**src/rtl/processor_pivot.sv**
```systemverilog
// processor_pivot: pivot cell at the head of one row of the GF(2^m)
// Gaussian-elimination systolic array. It classifies each row's leading
// element and drives the op/fac bus of the row's B-type cells. A nonzero
// element arriving while no pivot is stored is inverted by iterated
// squaring, and the upstream stream is stalled while that runs.
module processor_pivot #(
   parameter int             WIDTH = 13,
   parameter logic [WIDTH:0] POLY  = 14'h201B
) (
   input  logic             clk,
   input  logic             rst_n,
   input  logic             in_valid,
   output logic             in_ready,
   input  logic [WIDTH-1:0] data_in,
   input  logic             start_in,
   input  logic             flush_in,
   output logic             valid_out,
   output logic             start_out,
   output logic [1:0]       op_out,
   output logic [WIDTH-1:0] fac_out,
   output logic [WIDTH-1:0] data_out,
   output logic             pivot,
   output logic             busy
);

   localparam int CW = $clog2(WIDTH + 1);

   localparam logic [1:0] OP_PASS   = 2'b00;
   localparam logic [1:0] OP_SWAP   = 2'b01;
   localparam logic [1:0] OP_ELIM   = 2'b10;
   localparam logic [1:0] OP_INVADD = 2'b11;

   typedef enum logic {
      IDLE = 1'b0,
      INV  = 1'b1
   } state_t;

   state_t           state, state_next;
   logic             pivot_set, pivot_next;
   logic             start_hold, start_hold_next;
   logic [WIDTH-1:0] x_reg, x_next;
   logic [WIDTH-1:0] acc_reg, acc_next;
   logic [CW-1:0]    cnt_reg, cnt_next;

   logic             valid_next;
   logic             start_next;
   logic [1:0]       op_next;
   logic [WIDTH-1:0] fac_next;
   logic [WIDTH-1:0] data_next;

   logic [WIDTH-1:0] x_sq;
   logic [WIDTH-1:0] acc_mul;
   logic             pivot_eff;

   // Field multiply with the reduction folded into each shift step, so the
   // result is always below 2^WIDTH.
   function automatic logic [WIDTH-1:0] gf_mul(input logic [WIDTH-1:0] a,
                                               input logic [WIDTH-1:0] b);
      logic [WIDTH:0]   sh;
      logic [WIDTH-1:0] p;
      p  = '0;
      sh = {1'b0, a};
      for (int i = 0; i < WIDTH; i++) begin
         if (b[i]) begin
            p = p ^ sh[WIDTH-1:0];
         end
         sh = sh << 1;
         if (sh[WIDTH]) begin
            sh = sh ^ POLY;
         end
      end
      return p;
   endfunction

   // One inverter step: square x, then fold the new square into acc.
   assign x_sq    = gf_mul(x_reg, x_reg);
   assign acc_mul = gf_mul(acc_reg, x_sq);

   // A start beat wipes any stored pivot before the beat is classified.
   assign pivot_eff = pivot_set & ~start_in;

   assign in_ready = (state == IDLE);
   assign busy     = ~in_ready;
   assign pivot    = pivot_set;

   // Next-state, inverter datapath and next output beat; idle beat by default.
   always_comb begin
      state_next      = state;
      pivot_next      = pivot_set;
      start_hold_next = start_hold;
      x_next          = x_reg;
      acc_next        = acc_reg;
      cnt_next        = cnt_reg;
      valid_next      = 1'b0;
      start_next      = 1'b0;
      op_next         = OP_PASS;
      fac_next        = '0;
      data_next       = '0;

      unique case (state)
         IDLE: begin
            if (in_valid) begin
               valid_next = 1'b1;
               start_next = start_in;
               pivot_next = pivot_eff;
               if (flush_in) begin
                  op_next    = OP_SWAP;
                  data_next  = WIDTH'(pivot_eff);
                  pivot_next = 1'b0;
               end else if (pivot_eff) begin
                  op_next  = OP_ELIM;
                  fac_next = data_in;
               end else if (data_in == '0) begin
                  op_next = OP_PASS;
               end else begin
                  valid_next      = 1'b0;
                  start_next      = 1'b0;
                  start_hold_next = start_in;
                  x_next          = data_in;
                  acc_next        = WIDTH'(1);
                  cnt_next        = CW'(WIDTH - 1);
                  state_next      = INV;
               end
            end
         end
         INV: begin
            x_next   = x_sq;
            acc_next = acc_mul;
            cnt_next = cnt_reg - CW'(1);
            if (cnt_reg == CW'(1)) begin
               state_next      = IDLE;
               valid_next      = 1'b1;
               start_next      = start_hold;
               op_next         = OP_INVADD;
               fac_next        = acc_mul;
               pivot_next      = 1'b1;
               start_hold_next = 1'b0;
            end
         end
         default: begin
            state_next = IDLE;
         end
      endcase
   end

   // State, inverter registers and the registered output beat.
   always_ff @(posedge clk or negedge rst_n) begin
      if (!rst_n) begin
         state      <= IDLE;
         pivot_set  <= 1'b0;
         start_hold <= 1'b0;
         x_reg      <= '0;
         acc_reg    <= '0;
         cnt_reg    <= '0;
         valid_out  <= 1'b0;
         start_out  <= 1'b0;
         op_out     <= OP_PASS;
         fac_out    <= '0;
         data_out   <= '0;
      end else begin
         state      <= state_next;
         pivot_set  <= pivot_next;
         start_hold <= start_hold_next;
         x_reg      <= x_next;
         acc_reg    <= acc_next;
         cnt_reg    <= cnt_next;
         valid_out  <= valid_next;
         start_out  <= start_next;
         op_out     <= op_next;
         fac_out    <= fac_next;
         data_out   <= data_next;
      end
   end

endmodule

```
**config.mk**
```make
export PLATFORM = asap7
export DESIGN_NAME = processor_pivot
export DESIGN_NICKNAME = d
export VERILOG_FILES = /design/src/rtl/processor_pivot.sv
export SDC_FILE = /design/constraint.sdc
export NUM_CORES = 1
export LEC_CHECK = 0
export BUFFER_PORTS_ARGS = -buffer_cell BUFx2_ASAP7_75t_R
export CAP_MARGIN = 5
export CORE_AREA = 1 1 15.4 15.6
export CORNER = WC
export CTS_CLUSTER_SIZE = 30
export DETAILED_ROUTE_END_ITERATION = 8
export DIE_AREA = 0 0 16.4 16.6
export GPL_TIMING_DRIVEN = 1
export PLACE_DENSITY_LB_ADDON = 0.2
export SKIP_LAST_GASP = 1
export SLEW_MARGIN = 20
export SYNTH_ARGS = -nofsm -noshare
export SYNTH_HDL_FRONTEND = slang
export SYNTH_SLANG_ARGS = --single-unit
```
**constraint.sdc**
```tcl
# times in ps, capacitances in fF
create_clock -name clk -period 1360 [get_ports clk]
set_input_delay 272 -clock clk [delete_from_list [all_inputs] [get_ports clk]]
set_output_delay 272 -clock clk [all_outputs]
set_load 0.5 [all_outputs]
```
**asap7_excerpts/config.mk**
```make
# Excerpt of asap7/config.mk
# The design's config.mk overrides what is set with ?=.
export DONT_USE_CELLS          = *x1p*_ASAP7* *xp*_ASAP7*
export DONT_USE_CELLS          += SDF* ICG*
export PLACE_DENSITY ?= 0.60
export MIN_ROUTING_LAYER       ?= M2
export MIN_CLK_ROUTING_LAYER   ?= M4
export MAX_ROUTING_LAYER       ?= M7
```
**asap7_excerpts/tech.lef**
```lef
# Excerpt of asap7/lef/asap7_tech_1x_201209.lef
LAYER M1
  TYPE ROUTING ;
  DIRECTION VERTICAL ;
  PITCH 0.036 ;
  WIDTH 0.018 ;
END M1
LAYER M2
  TYPE ROUTING ;
  DIRECTION HORIZONTAL ;
  WIDTH 0.018 ;
  PITCH 0.045 0.036 ;
END M2
LAYER M3
  TYPE ROUTING ;
  DIRECTION VERTICAL ;
  PITCH 0.036 ;
  WIDTH 0.018 ;
END M3
LAYER M4
  TYPE ROUTING ;
  DIRECTION HORIZONTAL ;
  PITCH 0.048 ;
  WIDTH 0.024 ;
END M4
LAYER M5
  TYPE ROUTING ;
  DIRECTION VERTICAL ;
  PITCH 0.048 ;
  WIDTH 0.024 ;
END M5
LAYER M6
  TYPE ROUTING ;
  DIRECTION HORIZONTAL ;
  PITCH 0.064 ;
  WIDTH 0.032 ;
END M6
LAYER M7
  TYPE ROUTING ;
  DIRECTION VERTICAL ;
  PITCH 0.064 ;
  WIDTH 0.032 ;
  TYPE ROUTING ;
  DIRECTION VERTICAL ;
END M7
# Excerpt of asap7/lef/asap7sc7p5t_28_R_1x_220121a.lef
SITE asap7sc7p5t
  CLASS CORE ;
  SIZE 0.054 BY 0.270 ;
END asap7sc7p5t
```
**asap7_excerpts/setRC.tcl**
```tcl
# Excerpt of asap7/setRC.tcl
# kohm/um and fF/um, for estimates until the routed wires are extracted.
set_layer_rc -layer M2 -resistance 4.62311E-02 -capacitance 1.84542E-01
set_layer_rc -layer M3 -resistance 3.63251E-02 -capacitance 1.53955E-01
set_layer_rc -layer M4 -resistance 2.03083E-02 -capacitance 1.89434E-01
set_layer_rc -layer M5 -resistance 1.93005E-02 -capacitance 1.71593E-01
set_layer_rc -layer M6 -resistance 1.18619E-02 -capacitance 1.76146E-01
set_layer_rc -layer M7 -resistance 1.25311E-02 -capacitance 1.47030E-01
set_wire_rc -signal -resistance 3.23151E-02 -capacitance 1.73323E-01
set_wire_rc -clock -resistance 5.13971E-02 -capacitance 1.44549E-01
```
**asap7_excerpts/cells.lib**
```liberty
/* Excerpt of the cell library that the flow read, with its values unchanged. Cells: for some kinds
   of gate, the type with the most instances after synthesis of the first run. It also covers part
   of the worst setup path after synthesis of the first run. Some of that path's arcs have their
   delay table, in full. Where several tables fit an arc's edges, the slowest sets its delay; tables
   that set no delay on this path are left out. The other tables are samples, cut to their first
   index points. All files have the units and conditions of the first. Other cells, attributes and
   tables are omitted. */
/* asap7/lib/NLDM/asap7sc7p5t_INVBUF_RVT_SS_nldm_220122.lib.gz */
library (asap7sc7p5t_INVBUF_RVT_SS_nldm_211120) {
  delay_model : table_lookup;
  capacitive_load_unit (1,ff);
  leakage_power_unit : "1pW";
  time_unit : "1ps";
  voltage_unit : "1V";
  input_threshold_pct_fall : 50;
  input_threshold_pct_rise : 50;
  nom_temperature : 100;
  nom_voltage : 0.63;
  output_threshold_pct_fall : 50;
  output_threshold_pct_rise : 50;
  slew_lower_threshold_pct_fall : 10;
  slew_lower_threshold_pct_rise : 10;
  slew_upper_threshold_pct_fall : 90;
  slew_upper_threshold_pct_rise : 90;
  operating_conditions (PVT_0P63V_100C) {
    process : 1;
    temperature : 100;
    voltage : 0.63;
  }
  cell (INVx1_ASAP7_75t_R) {
    area : 0.04374;
    leakage_power () {
      value : 707.158;
    }
    pin (Y) {
      direction : output;
      function : "!A";
    }
    pin (A) {
      direction : input;
      capacitance : 0.578766;
    }
  }
}
/* asap7/lib/NLDM/asap7sc7p5t_SEQ_RVT_SS_nldm_220123.lib */
library (asap7sc7p5t_SEQ_RVT_SS_nldm_220123) {
  lu_table_template (delay_template_7x7) {
    variable_1 : input_net_transition;
    variable_2 : total_output_net_capacitance;
  }
  cell (DFFASRHQNx1_ASAP7_75t_R) {
    area : 0.37908;
    pin (QN) {
      direction : output;
      function : "IQN";
      timing () {
        related_pin : "CLK";
        timing_sense : non_unate;
        timing_type : rising_edge;
        cell_fall (delay_template_7x7) {
          index_1 ("5, 10, 20, 40, 80, 160, 320");
          index_2 ("0.72, 1.44, 2.88, 5.76, 11.52, 23.04, 46.08");
          values ( \
            "80.3453, 89.6984, 103.894, 124.444, 157.11, 215.258, 327.35", \
            "82.1774, 91.5516, 105.75, 126.286, 158.988, 217.08, 329.112", \
            "85.879, 95.2297, 109.433, 129.978, 162.66, 220.817, 332.963", \
            "92.7843, 102.134, 116.347, 136.878, 169.595, 227.733, 339.94", \
            "103.8, 113.186, 127.4, 147.952, 180.674, 238.76, 350.848", \
            "119.48, 128.851, 143.06, 163.615, 196.357, 254.443, 366.515", \
            "141.763, 151.05, 165.217, 185.76, 218.484, 276.574, 388.898" \
          );
        }
      }
    }
    pin (CLK) {
      direction : input;
      capacitance : 0.433982;
    }
    pin (D) {
      direction : input;
      capacitance : 0.527811;
    }
    pin (RESETN) {
      direction : input;
      capacitance : 0.704025;
    }
    pin (SETN) {
      direction : input;
      capacitance : 1.02641;
    }
    ff (IQN,IQNN) {
      clear : "!SETN";
      clocked_on : "CLK";
      next_state : "!D";
      preset : "!RESETN";
    }
  }
}
/* asap7/lib/NLDM/asap7sc7p5t_SIMPLE_RVT_SS_nldm_211120.lib.gz */
library (asap7sc7p5t_SIMPLE_RVT_SS_nldm_211120) {
  lu_table_template (delay_template_7x7_x1) {
    variable_1 : input_net_transition;
    variable_2 : total_output_net_capacitance;
  }
  power_lut_template (power_template_7x7_x1) {
    variable_1 : input_transition_time;
    variable_2 : total_output_net_capacitance;
  }
  cell (AND2x2_ASAP7_75t_R) {
    area : 0.08748;
    leakage_power () {
      value : 2258.46;
    }
    pin (Y) {
      direction : output;
      function : "(A * B)";
    }
    pin (A) {
      direction : input;
      capacitance : 0.447496;
    }
    pin (B) {
      direction : input;
      capacitance : 0.490388;
    }
  }
  cell (NOR2x1_ASAP7_75t_R) {
    area : 0.08748;
    leakage_power () {
      value : 1352.53;
    }
    pin (Y) {
      direction : output;
      function : "(!A * !B)";
      internal_power () {
        related_pin : "B";
        rise_power (power_template_7x7_x1) {
          index_1 ("5, 10, 20");
          index_2 ("0.72, 1.44, 2.88");
          values ( \
            "0.179063, 0.181669, 0.1831", \
            "0.174262, 0.177388, 0.180003", \
            "0.170389, 0.172932, 0.176836" \
          );
        }
      }
    }
    pin (A) {
      direction : input;
      capacitance : 0.940205;
    }
    pin (B) {
      direction : input;
      capacitance : 0.955654;
    }
  }
  cell (XNOR2x1_ASAP7_75t_R) {
    area : 0.17496;
    pin (Y) {
      direction : output;
      function : "(A * B) + (!A * !B)";
      timing () {
        related_pin : "A";
        timing_sense : positive_unate;
        timing_type : combinational;
        when : "B";
        cell_rise (delay_template_7x7_x1) {
          index_1 ("5, 10, 20, 40, 80, 160, 320");
          index_2 ("0.72, 1.44, 2.88, 5.76, 11.52, 23.04, 46.08");
          values ( \
            "27.4193, 30.7231, 36.1383, 45.9, 64.5585, 101.346, 174.965", \
            "28.8131, 32.0402, 37.6537, 47.4327, 66.0312, 102.878, 176.54", \
            "32.1483, 35.2564, 40.7383, 50.6525, 69.3017, 106.168, 179.838", \
            "38.2781, 41.4944, 47.0468, 56.9055, 75.4783, 112.361, 185.984", \
            "47.9621, 51.3256, 56.9706, 66.975, 85.8475, 122.771, 196.371", \
            "61.6321, 65.2387, 71.038, 81.2848, 100.094, 137.213, 210.16", \
            "80.435, 84.5151, 90.9375, 101.409, 120.377, 157.571, 231.316" \
          );
        }
      }
      timing () {
        related_pin : "A";
        timing_sense : negative_unate;
        timing_type : combinational;
        when : "!B";
        cell_rise (delay_template_7x7_x1) {
          index_1 ("5, 10, 20, 40, 80, 160, 320");
          index_2 ("0.72, 1.44, 2.88, 5.76, 11.52, 23.04, 46.08");
          values ( \
            "14.6026, 19.3965, 28.7043, 47.0627, 83.5164, 156.414, 301.94", \
            "15.9798, 20.7782, 30.14, 48.4768, 84.9389, 157.813, 303.395", \
            "19.1296, 23.9291, 33.3369, 51.7527, 88.2099, 161.032, 306.514", \
            "24.4234, 30.1153, 39.4621, 58.0569, 94.4274, 167.05, 313.072", \
            "31.3503, 38.6115, 51.0756, 71.2034, 107.411, 180.189, 324.664", \
            "40.5267, 50.0814, 66.614, 92.7542, 133.76, 206.319, 351.501", \
            "52.6759, 65.4825, 86.5095, 121.056, 175.37, 259.202, 402.616" \
          );
        }
      }
    }
    pin (A) {
      direction : input;
      capacitance : 1.3931;
    }
    pin (B) {
      direction : input;
      capacitance : 1.40192;
    }
  }
  cell (XNOR2x2_ASAP7_75t_R) {
    area : 0.16038;
    leakage_power () {
      value : 3279.96;
    }
    pin (Y) {
      direction : output;
      function : "(A * B) + (!A * !B)";
      internal_power () {
        related_pin : "B";
        when : "!A";
        rise_power (power_template_7x7_x1) {
          index_1 ("5, 10, 20");
          index_2 ("1.44, 2.88, 5.76");
          values ( \
            "0.379542, 0.384957, 0.390199", \
            "0.376069, 0.38137, 0.386632", \
            "0.372643, 0.377975, 0.383263" \
          );
        }
      }
    }
    pin (A) {
      direction : input;
      capacitance : 0.902191;
    }
    pin (B) {
      direction : input;
      capacitance : 0.858791;
    }
  }
}
```
=== Word-level counts from Yosys, hierarchy flattened ===
Cells that the tools add are included.

* Mux-type cells: 106
* $add $sub $neg: 1
* Equality and inequality tests: 6
* Bitwise gates (word level): 51
* Reduce and logical (&&, ||, !) cells: 4

{| class="wikitable"
|+ Operator list
! cell !! number
|-
| $mux 13 || 38
|-
| $xor 13x13->13 || 24
|-
| $mux 5 || 24
|-
| $not 4->4 || 24
|-
| $pmux 13 s2 || 3
|-
| $mux 1 || 26
|-
| $mux 4 || 4
|-
| $logic_not 13->1 || 1
|-
| $pmux 1 s2 || 5
|-
| $mux 2 || 4
|-
| $ne 2x2->1 const B || 4
|-
| $pmux 4 s2 || 1
|-
| $reduce_and 5->1 || 1
|-
| $eq 4x1->1 const B || 1
|-
| $pmux 2 s2 || 1
|-
| $reduce_and 4->1 || 1
|-
| $sub 4x1->4 const B || 1
|-
| $ne 2x1->1 const B || 1
|-
| $not 1->1 || 2
|-
| $reduce_and 2->1 || 1
|-
| $and 1x1->1 || 1
|}

* Register bits after elaboration: 63
* Output and inout port bits: 33
* Input bits: 18
* Logic and storage cells: 179

=== Logic depth before layout (Yosys ltp) ===
Gate-level depths: netlist of the first run.

* Depth in word-level cells: 53
* Mapped depth: 17

=== Worst setup path after synthesis of the first run ===
No wires, ideal clock.

* Path kind: reg2reg
* Start: reg x_reg[10]
* End: reg acc_reg[0]
* Slack: 560.6 ps
* Data arrival time: 765.1 ps
* Cell stages (with the launch flop): 16
* Period minus slack after synthesis: 799.4 ps
* Buffers on the path: 2
* Cell sequence: DFFASRHQNx1 BUFx6f XNOR2x1 XNOR2x2 NOR2x1 XNOR2x1 XNOR2x1 XNOR2x1 XNOR2x2 BUFx3 NAND2x1 XNOR2x2 XNOR2x2 XNOR2x1 XNOR2x1 OA22x2

* Word-level cells in the longest chain between the ends: 47

{| class="wikitable"
|+ RTL lines
! item !! line !! source
|-
| start: declaration || 41 || <nowiki>logic [WIDTH-1:0] x_reg, x_next;</nowiki>
|-
| start signal: assignment || 164 || <nowiki>x_reg <= x_next;</nowiki>
|-
| $mux 5 || 68 || <nowiki>if (sh[WIDTH]) begin</nowiki>
|-
| $xor 13x13->13 || 65 || <nowiki>p = p ^ sh[WIDTH-1:0];</nowiki>
|-
| $mux 13 || 64 || <nowiki>if (b[i]) begin</nowiki>
|-
| $xor 13x13->13 || 65 ||
|-
| $mux 13 || 64 ||
|-
| $xor 13x13->13 || 65 ||
|-
| $mux 13 || 64 ||
|-
| $xor 13x13->13 || 65 ||
|-
| [31 not listed] || n/a ||
|-
| $mux 13 || 64 ||
|-
| $xor 13x13->13 || 65 ||
|-
| $mux 13 || 64 ||
|-
| $xor 13x13->13 || 65 ||
|-
| $mux 13 || 64 ||
|-
| $xor 13x13->13 || 65 ||
|-
| $mux 13 (*) || 64 ||
|-
| $pmux 13 s2 (*) || 100 || <nowiki>unique case (state)</nowiki>
|-
| end signal: assignment || 165 || <nowiki>acc_reg <= acc_next;</nowiki>
|-
| end: declaration || 42 || <nowiki>logic [WIDTH-1:0] acc_reg, acc_next;</nowiki>
|}

Every way passes the cells marked *; elsewhere a longest branch is shown, timed or not.
A chain may end at the register's enable or synchronous reset.

=== Worst setup path in the final report of the first run ===
* Start: reg x_reg[11]
* End: reg fac_out[4]

* Word-level cells in the longest chain between the ends: 50

{| class="wikitable"
|+ RTL lines
! item !! line !! source
|-
| $mux 5 || 68 ||
|-
| $xor 13x13->13 || 65 ||
|-
| $mux 13 || 64 ||
|-
| $xor 13x13->13 || 65 ||
|-
| $mux 13 || 64 ||
|-
| $xor 13x13->13 || 65 ||
|-
| $mux 13 || 64 ||
|-
| $xor 13x13->13 || 65 ||
|-
| [35 not listed] || n/a ||
|-
| $mux 13 || 64 ||
|-
| $xor 13x13->13 || 65 ||
|-
| $mux 13 || 64 ||
|-
| $xor 13x13->13 || 65 ||
|-
| $mux 13 (*) || 64 ||
|-
| $mux 13 (*) || 130 || <nowiki>if (cnt_reg == CW'(1)) begin</nowiki>
|-
| $pmux 13 s2 (*) || 100 ||
|-
| named net fac_next[4] || 48 || <nowiki>logic [WIDTH-1:0] fac_next;</nowiki>
|-
| end signal: assignment || 170 || <nowiki>fac_out <= fac_next;</nowiki>
|-
| end: declaration || 20 || <nowiki>output logic [WIDTH-1:0] fac_out,</nowiki>
|}

Mark *: on every way through the listed nets, which the timed path passes. The rest lies on a longest branch.

=== Cells and area after synthesis of the first run, for the excerpt's cell types ===
{| class="wikitable"
|+ Instances and area
! library cell !! number !! area (um^2)
|-
| XNOR2x2 || 226 || 36.246
|-
| NOR2x1 || 130 || 11.372
|-
| AND2x2 || 95 || 8.311
|-
| XNOR2x1 || 87 || 15.222
|-
| INVx1 || 62 || 2.712
|-
| DFFASRHQNx1 || 51 || 19.333
|-
| other types (39) || 370 || 38.681
|-
| all cells || 1021 || 131.876
|}

=== Worst setup path after synthesis of the first run, arc by arc ===
No wires, ideal clock.

* Path kind: reg2reg
* Launch clock arrival: 0.0 ps

{| class="wikitable"
|+ Arcs
! library cell !! pins !! edge in and out !! input transition (ps) !! fanout !! load (fF) !! arc delay (ps) !! arrival at the output (ps)
|-
| DFFASRHQNx1 || CLK to QN || rise to fall || 0.0 || 3 || 2.91 || 102.3 || 102.3
|-
| BUFx6f || A to Y || fall to fall || 60.4 || 10 || 7.38 || 46.0 || 148.3
|-
| XNOR2x1 || A to Y || fall to rise || 21.3 || 6 || 4.98 || 47.2 || 195.5
|-
| XNOR2x2 || B to Y || rise to fall || 87.9 || 8 || 8.08 || 91.1 || 286.6
|-
| NOR2x1 || B to Y || fall to rise || 51.2 || 1 || 1.38 || 28.2 || 314.8
|-
| XNOR2x1 || A to Y || rise to rise || 36.3 || 1 || 1.38 || 40.1 || 354.9
|-
| XNOR2x1 || A to Y || rise to rise || 35.5 || 1 || 1.40 || 39.9 || 394.8
|-
| XNOR2x1 || B to Y || rise to rise || 34.0 || 1 || 0.86 || 35.7 || 430.5
|-
| XNOR2x2 || B to Y || rise to fall || 26.2 || 6 || 2.83 || 63.0 || 493.5
|-
| BUFx3 || A to Y || fall to fall || 25.9 || 10 || 5.57 || 40.8 || 534.3
|-
| NAND2x1 || B to Y || fall to rise || 25.9 || 1 || 0.90 || 20.5 || 554.9
|-
| XNOR2x2 || A to Y || rise to fall || 29.6 || 1 || 0.90 || 56.9 || 611.7
|-
| XNOR2x2 || A to Y || fall to rise || 16.2 || 1 || 1.38 || 46.2 || 657.9
|-
| XNOR2x1 || A to Y || rise to rise || 19.3 || 1 || 1.38 || 34.8 || 692.7
|-
| XNOR2x1 || A to Y || rise to rise || 32.4 || 2 || 1.05 || 37.4 || 730.1
|-
| OA22x2 || A2 to Y || rise to rise || 29.2 || 1 || 0.53 || 35.0 || 765.1
|}

* Data arrival time: 765.1 ps
* Required time: 1325.7 ps
* Slack: 560.6 ps

==> results.cfg, run 1 <==
[die]
die_h_um = 16.6
initial_core_util_pct = 64.2
ios = 51
core_area_sq_um = 206
rows = 53
die-area_sq_um = 272
die_x_um = 16.4

[cts]
worstSkewPairLatency_ps = 85
cts_made_buffers = 5
cts-htree-levels = 2
cts_sinks = 51
hold_buffers = 0
cts_resized = 0
cts_tree = done
path_clk_slew_ps = 43
postCtsSetupBuffers = 0
cts_root_buf = BUFx4
cts.path.max_buffers = 2

[sta]
max_slew_margin_pct = 27.2
finalWorstSetupSlack_ps = 345
setup_viol = 0
rsz0062_at_grt = false
final_hold_viol_count = 0
worst_slew_pin_slew_ps = 233
finalCritPeriodShare_pct = 74.6
fmax_ghz = 0.985
slew_viol_final = 0
final.setup.tns_ps = 0
period_needed_ps = 1015
skew_ps = 5.71

[drt]
drt-pass1-iter-count = 4
viasPerCell = 7.29
route.detailed.drc = 0
ant_nets = 0
wl_um = 2780
drt_iter0_markers = 151
vias = 8578
avgRoutedWirePerCell_um = 2.36

[grt]
grt_max_degree = 31
grt_pass1_vias = 7714
grt_first_pass_wirelength_um = 4260
track_usage_pct = 12.3
overflow = 0

[finish]
multi_input_area_sq_um = 102
layout_common_cells = 226 x XNOR2x2, 130 x NOR2x1, 95 x AND2x2
antenna_cells = 0
seq_area_sq_um = 19.3
final_common_cell = XNOR2x2
fillers = 1145
final_area_sq_um = 136
drive_gt1_share_pct = 47.8
layout.nets = 1087
areaGrowthSynthToFinish_pct = 2.90

[place]
dp_hpwl_um = 2070
gp_congestion = 0.606
port_buffers = 38
post_dp_cell_area_sq_um = 135
dp_slack_ps = 358

[critical_path]
cp-end-kind = register
start_kind = register
reg2reg_depth = 14
crit_family = XOR/XNOR gates
arrival_ps = 1074
cp_cell_sequence = BUFx2, XNOR2x1, XNOR2x2, NOR2x1, XNOR2x1, XNOR2x2, XNOR2x2, XNOR2x1, OR2x2, XNOR2x2, XNOR2x1, XNOR2x1, XNOR2x1, AO22x2
required_ps = 1419
crit_slowest_cell = DFFASRHQNx1
critPathMaxStageDelay_ps = 177
crit_fanout = 14
crit_cells = 14
worst-path-buf-inv = 1
critPathKind = register to register
critPathMostFrequentCell = XNOR2x1

[synthesis]
synthTopCellsByArea = XNOR2x2 27%, DFFASRHQNx1 15%, XNOR2x1 12%
syn-cell-area_sq_um = 132
synth_top_area_share_pct = 27.5
synth_cell_types = 45
yosysWarnings = 1
avgSynthCellArea_sq_um = 0.129
postSynth.asyncResetShare_pct = 100
netlist_instances = 1021
synth-seq-cells = 51
yosysSeqAreaShare_pct = 14.7
yosysTopAreaCell = XNOR2x2
ys.flop_type = DFFASRHQNx1

[run]
drv_cap = 0

[outcome]
status = finished, final reports clean

[min_path]
min_path_cells = 1
hold_path_class = register to register
-- layer usage --
layer	GRT usage [%]	vias up	wire length, um
M1	-	3079	-
M2	32.0	4827	1050
M3	24.8	634	1360
M4	1.96	36	337
M5	1.11	2	31
M6	0	0	0
M7	0	-	0
-- area by class of cell --
type / instances / share of cell area (%)
multi-input combinational: 828 / 75.5
tap: 106 / 2.28
clock buffer: 7 / 0.655
tie: 63 / 2.03
clock inverter: 1 / 0.0537
sequential: 51 / 14.2
timing repair buffer: 57 / 3.16
inverter: 63 / 2.04
-- synth_stat cells (2+ instances only) --
cell         instances
XNOR2x2            226
NOR2x1             130
AND2x2              95
XNOR2x1             87
INVx1               62
AO21x1              56
DFFASRHQNx1         51
BUFx2               43
NAND2x1             37
OR2x2               31
OA211x2             21
OA21x2              20
XOR2x2              20
BUFx3               16
AO22x2              13
AOI21x1             12
OR3x1               12
AND3x1              11
OAI21x1             10
BUFx6f               9
BUFx4f               7
AO21x2               5
OR4x1                5
AO221x1              4
AO22x1               4
NOR2x2               4
AO32x1               3
NAND3x1              3
OA22x2               3
AND2x4               2
AOI22x1              2
BUFx12f              2
NOR3x1               2
OAI22x1              2
-- per-stage QoR --
step | utilization [%] | hold WS [ps] | instances
global route | 66.0 | 90.2 | 1176
floorplan | - | 82.7 | 1082
global placement | 65.4 | 85.0 | 1166
finish | 66.0 | 87.0 | 1176
CTS | 66.0 | 87.1 | 1176
detailed placement | 65.5 | 87.4 | 1168
-- cell families (layout without fill, tap and decap cells) --
kind of cell,count (synthesis),count (layout),share of synthesized area [%]
buffers and inverters,140,128,7.55
AND/OR/NAND/NOR,337,337,23.1
XOR/XNOR,334,334,41.6
AO/OA/AOI/OAI,157,157,13.1
other,2,63,0.0663
flip-flops,51,51,14.7
-- path summary, 6_finish.rpt --
| kind | from | to | slack [ps] |
|---|---|---|---|
| max in group asynchronous | rst_n | fac_out[2] | 974 |
| worst min register to register | cnt_reg[0] | cnt_reg[0] | 87 |
| worst min-delay path | cnt_reg[0] | cnt_reg[0] | 87 |
| min in group asynchronous | rst_n | start_out | 203 |
| worst max register to register | x_reg[11] | fac_out[4] | 345 |
| worst max-delay path | x_reg[11] | fac_out[4] | 345 |
Power of run 1 is left out: the tool's default activity adds up to more than one toggle a clock period on the data nets, which glitch-free logic cannot reach.
==> inputs of run 2 (changes only) <==
--- a/config.mk
+++ b/config.mk
@@ -7,11 +7,11 @@
 export LEC_CHECK = 0
 export BUFFER_PORTS_ARGS = -buffer_cell BUFx2_ASAP7_75t_R
 export CAP_MARGIN = 5
-export CORE_AREA = 1 1 15.4 15.6
+export CORE_AREA = 1 1 16.4 16.6
 export CORNER = WC
 export CTS_CLUSTER_SIZE = 30
 export DETAILED_ROUTE_END_ITERATION = 8
-export DIE_AREA = 0 0 16.4 16.6
+export DIE_AREA = 0 0 17.4 17.6
 export GPL_TIMING_DRIVEN = 1
 export PLACE_DENSITY_LB_ADDON = 0.2
 export SKIP_LAST_GASP = 1
==> constraint.sdc (replaced) <==
# times in ps, capacitances in fF
create_clock -name clk -period 865 [get_ports clk]
set_input_delay 173 -clock clk [delete_from_list [all_inputs] [get_ports clk]]
set_output_delay 173 -clock clk [all_outputs]
set_load 0.5 [all_outputs]
==> run 2 against run 1 <==
Compared with the run above:
- clock-buffer cell count fell by 1
- cell area rose by 5.0%
- cell count rose by 6.9%
- critical endpoint is now acc_reg[5]
==> results.cfg, run 2 (same netlist as run 1, synthesis figures left out) <==
[outcome]
status = finished, final reports clean

[drt]
viasPerCell = 7.04
m3WireLength_um = 1450
avgRoutedWirePerCell_um = 2.38
wl_um = 2990
route.detailed.drc = 0
vias = 8843
route.m4.wl_um = 321
drt-pass1-iter-count = 4
ant_nets = 0
drt-m2-wl_um = 1170
drt_iter0_markers = 190

[grt]
track_usage_pct = 11.9
overflow = 0
grt_max_degree = 30
grt_pass1_vias = 7744
grt_first_pass_wirelength_um = 4520

[finish]
final_common_cell = XNOR2x2
drive_gt1_share_pct = 51.3
layout.cells.non_filler = 1257
layout.nets = 1160
layout_common_cells = 226 x XNOR2x2, 130 x NOR2x1, 100 x BUFx2
antenna_cells = 0
areaGrowthSynthToFinish_pct = 8.08

[sta]
fmax_ghz = 1.18
finalCritPeriodShare_pct = 97.9
final_hold_viol_count = 0
skew_ps = 7.20
slew_viol_final = 0
setup_viol = 0
worst_slew_pin_slew_ps = 244
period_needed_ps = 847
max_slew_margin_pct = 23.7

[critical_path]
arrival_ps = 908
start_kind = register
crit_fanout = 21
cp-end-kind = register
critPathKind = register to register
required_ps = 926

[die]
die_x_um = 17.4
die-area_sq_um = 306
core_area_sq_um = 236
initial_core_util_pct = 55.9
rows = 57
ios = 51
die_h_um = 17.6

[cts]
path_clk_slew_ps = 41
cts.path.max_buffers = 2
worstSkewPairLatency_ps = 88
hold_buffers = 0
cts_tree = done
cts_made_buffers = 5
cts_root_buf = BUFx4
cts_sinks = 51
cts-htree-levels = 2

[place]
port_buffers = 38
placed_cells = 1232
gp_congestion = 0.618
dp_hpwl_um = 2330

[min_path]
hold_path_class = register to register

[run]
drv_cap = 0
## run 2: layer usage
layer | vias up | GRT usage, % | part of all wire (%)
M4 | 33 | 1.65 | 11
M1 | 3228 | - | -
M7 | - | 0 | 0
M2 | 4992 | 30.5 | 39
M6 | 0 | 0 | 0
M3 | 590 | 23.9 | 48
M5 | 0 | 1.83 | 1.7
## run 2: worst max-delay path, stage by stage (launching register included)
cell and delay (ps):
DFFASRHQNx1 109, BUFx6f 50, XOR2x2 61, XOR2x2 67
OR2x2 37, XNOR2x2 54, XNOR2x1 37, AND3x1 35
OR3x2 72, NAND2x2 46, AND2x2 47, XNOR2x1 35
XNOR2x1 39, XNOR2x1 39, XNOR2x1 44, AO21x2 40
## run 2: timing repair
action / 4_1_cts / 5_1_grt
setup buffers: 0 / 17
resized for setup: 0 / 8
setup endpoints to repair: 0 / 22
## run 2: metrics by stage
step / instance area, sq um / worst slack (ps) / util [%] / hold WS [ps] / TNS [ps]
after floorplan: 135 / 65.6 / - / 82.7 / 0
after global placement: 140 / 16.3 / 59.2 / 85.7 / 0
after detailed placement: 140 / 10.4 / 59.3 / 88.5 / 0
after CTS: 141 / 3.02 / 59.7 / 88.0 / 0
after global routing: 143 / -2.99 / 60.4 / 93.8 / -8.59
final: 143 / 17.8 / 60.4 / 87.6 / 0
## run 2: path summary, 6_finish.rpt
path	endpoint	startpoint	slack, ps	depth (start not counted)
hold / removal	cnt_reg[0]	cnt_reg[0]	88	1
hold reg to reg	cnt_reg[0]	cnt_reg[0]	88	1
setup reg to reg	acc_reg[5]	x_reg[9]	18	15
setup / recovery	acc_reg[5]	x_reg[9]	18	15
max in group asynchronous	acc_reg[6]	rst_n	581	2
min in group asynchronous	fac_out[12]	rst_n	111	1
## run 2: layout make-up
cell class / instances / area [sq um]
Clock buffer: 6 / 0.714
Clock inverter: 2 / 0.175
Fill cell: 1290 / 93.5
Inverter: 63 / 2.77
Multi-Input combinational cell: 828 / 103
Sequential cell: 51 / 19.3
Tap cell: 114 / 3.32
Tie cell: 63 / 2.76
Timing Repair Buffer: 130 / 10.8
Power of run 2 is left out for the same reason.
==> inputs of run 3 (changes only) <==
--- a/config.mk
+++ b/config.mk
@@ -13,7 +13,8 @@
 export DETAILED_ROUTE_END_ITERATION = 8
 export DIE_AREA = 0 0 17.4 17.6
 export GPL_TIMING_DRIVEN = 1
-export PLACE_DENSITY_LB_ADDON = 0.2
+export MAX_ROUTING_LAYER = M5
+export PLACE_DENSITY = 0.82
 export SKIP_LAST_GASP = 1
 export SLEW_MARGIN = 20
 export SYNTH_ARGS = -nofsm -noshare
==> run 3 against run 2 <==
Compared with the run above:
- core utilization decreased by 0.61 points
- cell area decreased by 1.0%
- clock skew decreased by 0.82 ps
- setup slack got worse by 0.095 ps
- clock-buffer cell count unchanged
- sequential share of layout area increased by 0.14 points
- global-route usage increased by 2.5 points
- register-to-register slack about the same
- routed wire length decreased by 6.3%
- worst hold slack got worse by 1.9 ps
- non-clock buffer count decreased by 13
- first-iteration DRC count decreased by 30%
==> results.cfg, run 3 (same netlist as run 1, synthesis figures left out) <==
[sta]
final_hold_viol_count = 0
fmax_ghz = 1.18
worst_slew_pin_slew_ps = 242
slew_viol_final = 0
period_needed_ps = 847
finalCritPeriodShare_pct = 98.0
finalWorstSetupSlack_ps = 17.7
max_slew_margin_pct = 24.5
setup_viol = 0
skew_ps = 6.38
rsz0062_at_grt = false
final.setup.tns_ps = 0

[min_path]
hold_path_class = register to register
min_to = cnt_reg[0]
min_from = cnt_reg[0]
min_path_cells = 1

[drt]
vias = 8781
drt-pass1-iter-count = 4
viasPerCell = 7.07
ant_nets = 0
m3WireLength_um = 1400
drt-m2-wl_um = 1010
avgRoutedWirePerCell_um = 2.26
drt_iter0_markers = 133
route.detailed.drc = 0
wl_um = 2810
route.m4.wl_um = 361

[finish]
final_common_cell = XNOR2x2
drive_gt1_share_pct = 50.8
fillers = 1128
layout.nets = 1147
final_area_sq_um = 141
areaGrowthSynthToFinish_pct = 6.99
postLayoutCoreUtil_pct = 59.8
layout_common_cells = 227 x XNOR2x2, 130 x NOR2x1, 97 x BUFx2
antenna_cells = 0

[grt]
overflow = 0
track_usage_pct = 14.4
grt_max_degree = 27
grt_first_pass_wirelength_um = 4240
grt_pass1_vias = 7924

[critical_path]
ff2ff_setup_slack_ps = 18
arrival_ps = 903
start_kind = register
cp-end-kind = register
worstReg2RegStart = x_reg[10]
critPathKind = register to register
crit_fanout = 14
reg2reg_depth = 15
reg2reg_to = fac_out[9]
required_ps = 921

[cts]
cts_tree = done
cts.path.max_buffers = 2
cts_root_buf = BUFx4
path_clk_slew_ps = 36
cts_made_buffers = 5
cts_sinks = 51
worstSkewPairLatency_ps = 85
cts-htree-levels = 2
hold_buffers = 0

[die]
die-area_sq_um = 306
core_area_sq_um = 236
die_x_um = 17.4
die_h_um = 17.6
rows = 57
initial_core_util_pct = 55.9
ios = 51

[run]
drv_cap = 0

[place]
post_dp_cell_area_sq_um = 139
port_buffers = 38
gp_congestion = 0.664
dp_slack_ps = 1.48
dp_hpwl_um = 2200

[outcome]
status = finished, final reports clean
## run 3: cell types whose count changed in the layout (fill, tap and decap cells not counted)
| cell | previous run | this run |
|---|---|---|
| AO21x1 | 55 | 54 |
| AO21x2 | 6 | 7 |
| BUFx2 | 100 | 97 |
| BUFx3 | 12 | 6 |
| BUFx4f | 2 | 1 |
| BUFx5 | 3 | 2 |
| BUFx6f | 13 | 11 |
| INVx4 | 2 | 0 |
| XNOR2x1 | 87 | 86 |
| XNOR2x2 | 226 | 227 |
## run 3: area by class of cell
type                       count  area, sq um  area share [%]
tap                          114         3.32            2.36
inverter                      63         2.77            1.96
clock buffer                   6        0.583           0.413
multi-input combinational    828          103            72.7
tie                           63         2.76            1.95
timing repair buffer         117         9.68            6.86
sequential                    51         19.3            13.7
## run 3: how the worst max path moves through the flow
stage,slack [ps],cells past startpoint,to,start
after global placement,12,15,fac_out[4],x_reg[11]
after floorplan,66,15,acc_reg[0],x_reg[10]
after detailed placement,1,15,fac_out[4],x_reg[11]
after global routing,0.4,15,fac_out[2],x_reg[8]
after CTS,4,16,fac_out[4],x_reg[12]
final,18,15,fac_out[9],x_reg[10]
## run 3: routing by layer
layer	up-vias	global-route usage (%)	part of all wire, %
M1	3197	-	-
M2	4868	26.9	36
M3	681	23.5	50
M4	35	1.57	13
M5	0	1.35	1.4
M6	0	-	0
M7	-	-	0
## run 3: per-stage QoR
step	cells	hold WS (ps)
global placement	1224	85.2
finish	1242	85.7
floorplan	1082	82.7
detailed placement	1224	86.1
global route	1242	90.0
CTS	1231	85.4
## run 3: what timing repair did
item | in CTS | in global routing
resized for setup | 0 | 6
setup buffers | 1 | 11
endpoints found under the setup margin | 1 | 16
pin swaps | 0 | 3
## run 3: worst max-delay path: stages (launching register included)
cell and delay, ps:
DFFASRHQNx1 118, BUFx6f 49, XOR2x2 50, XOR2x2 63
OR2x2 35, XNOR2x2 54, XNOR2x1 35, AND3x1 35
OR3x2 73, NAND2x2 54, AND2x2 48, XNOR2x2 56
XNOR2x1 25, XNOR2x1 41, XNOR2x1 41, AO22x2 36
Power of run 3 is left out for the same reason.
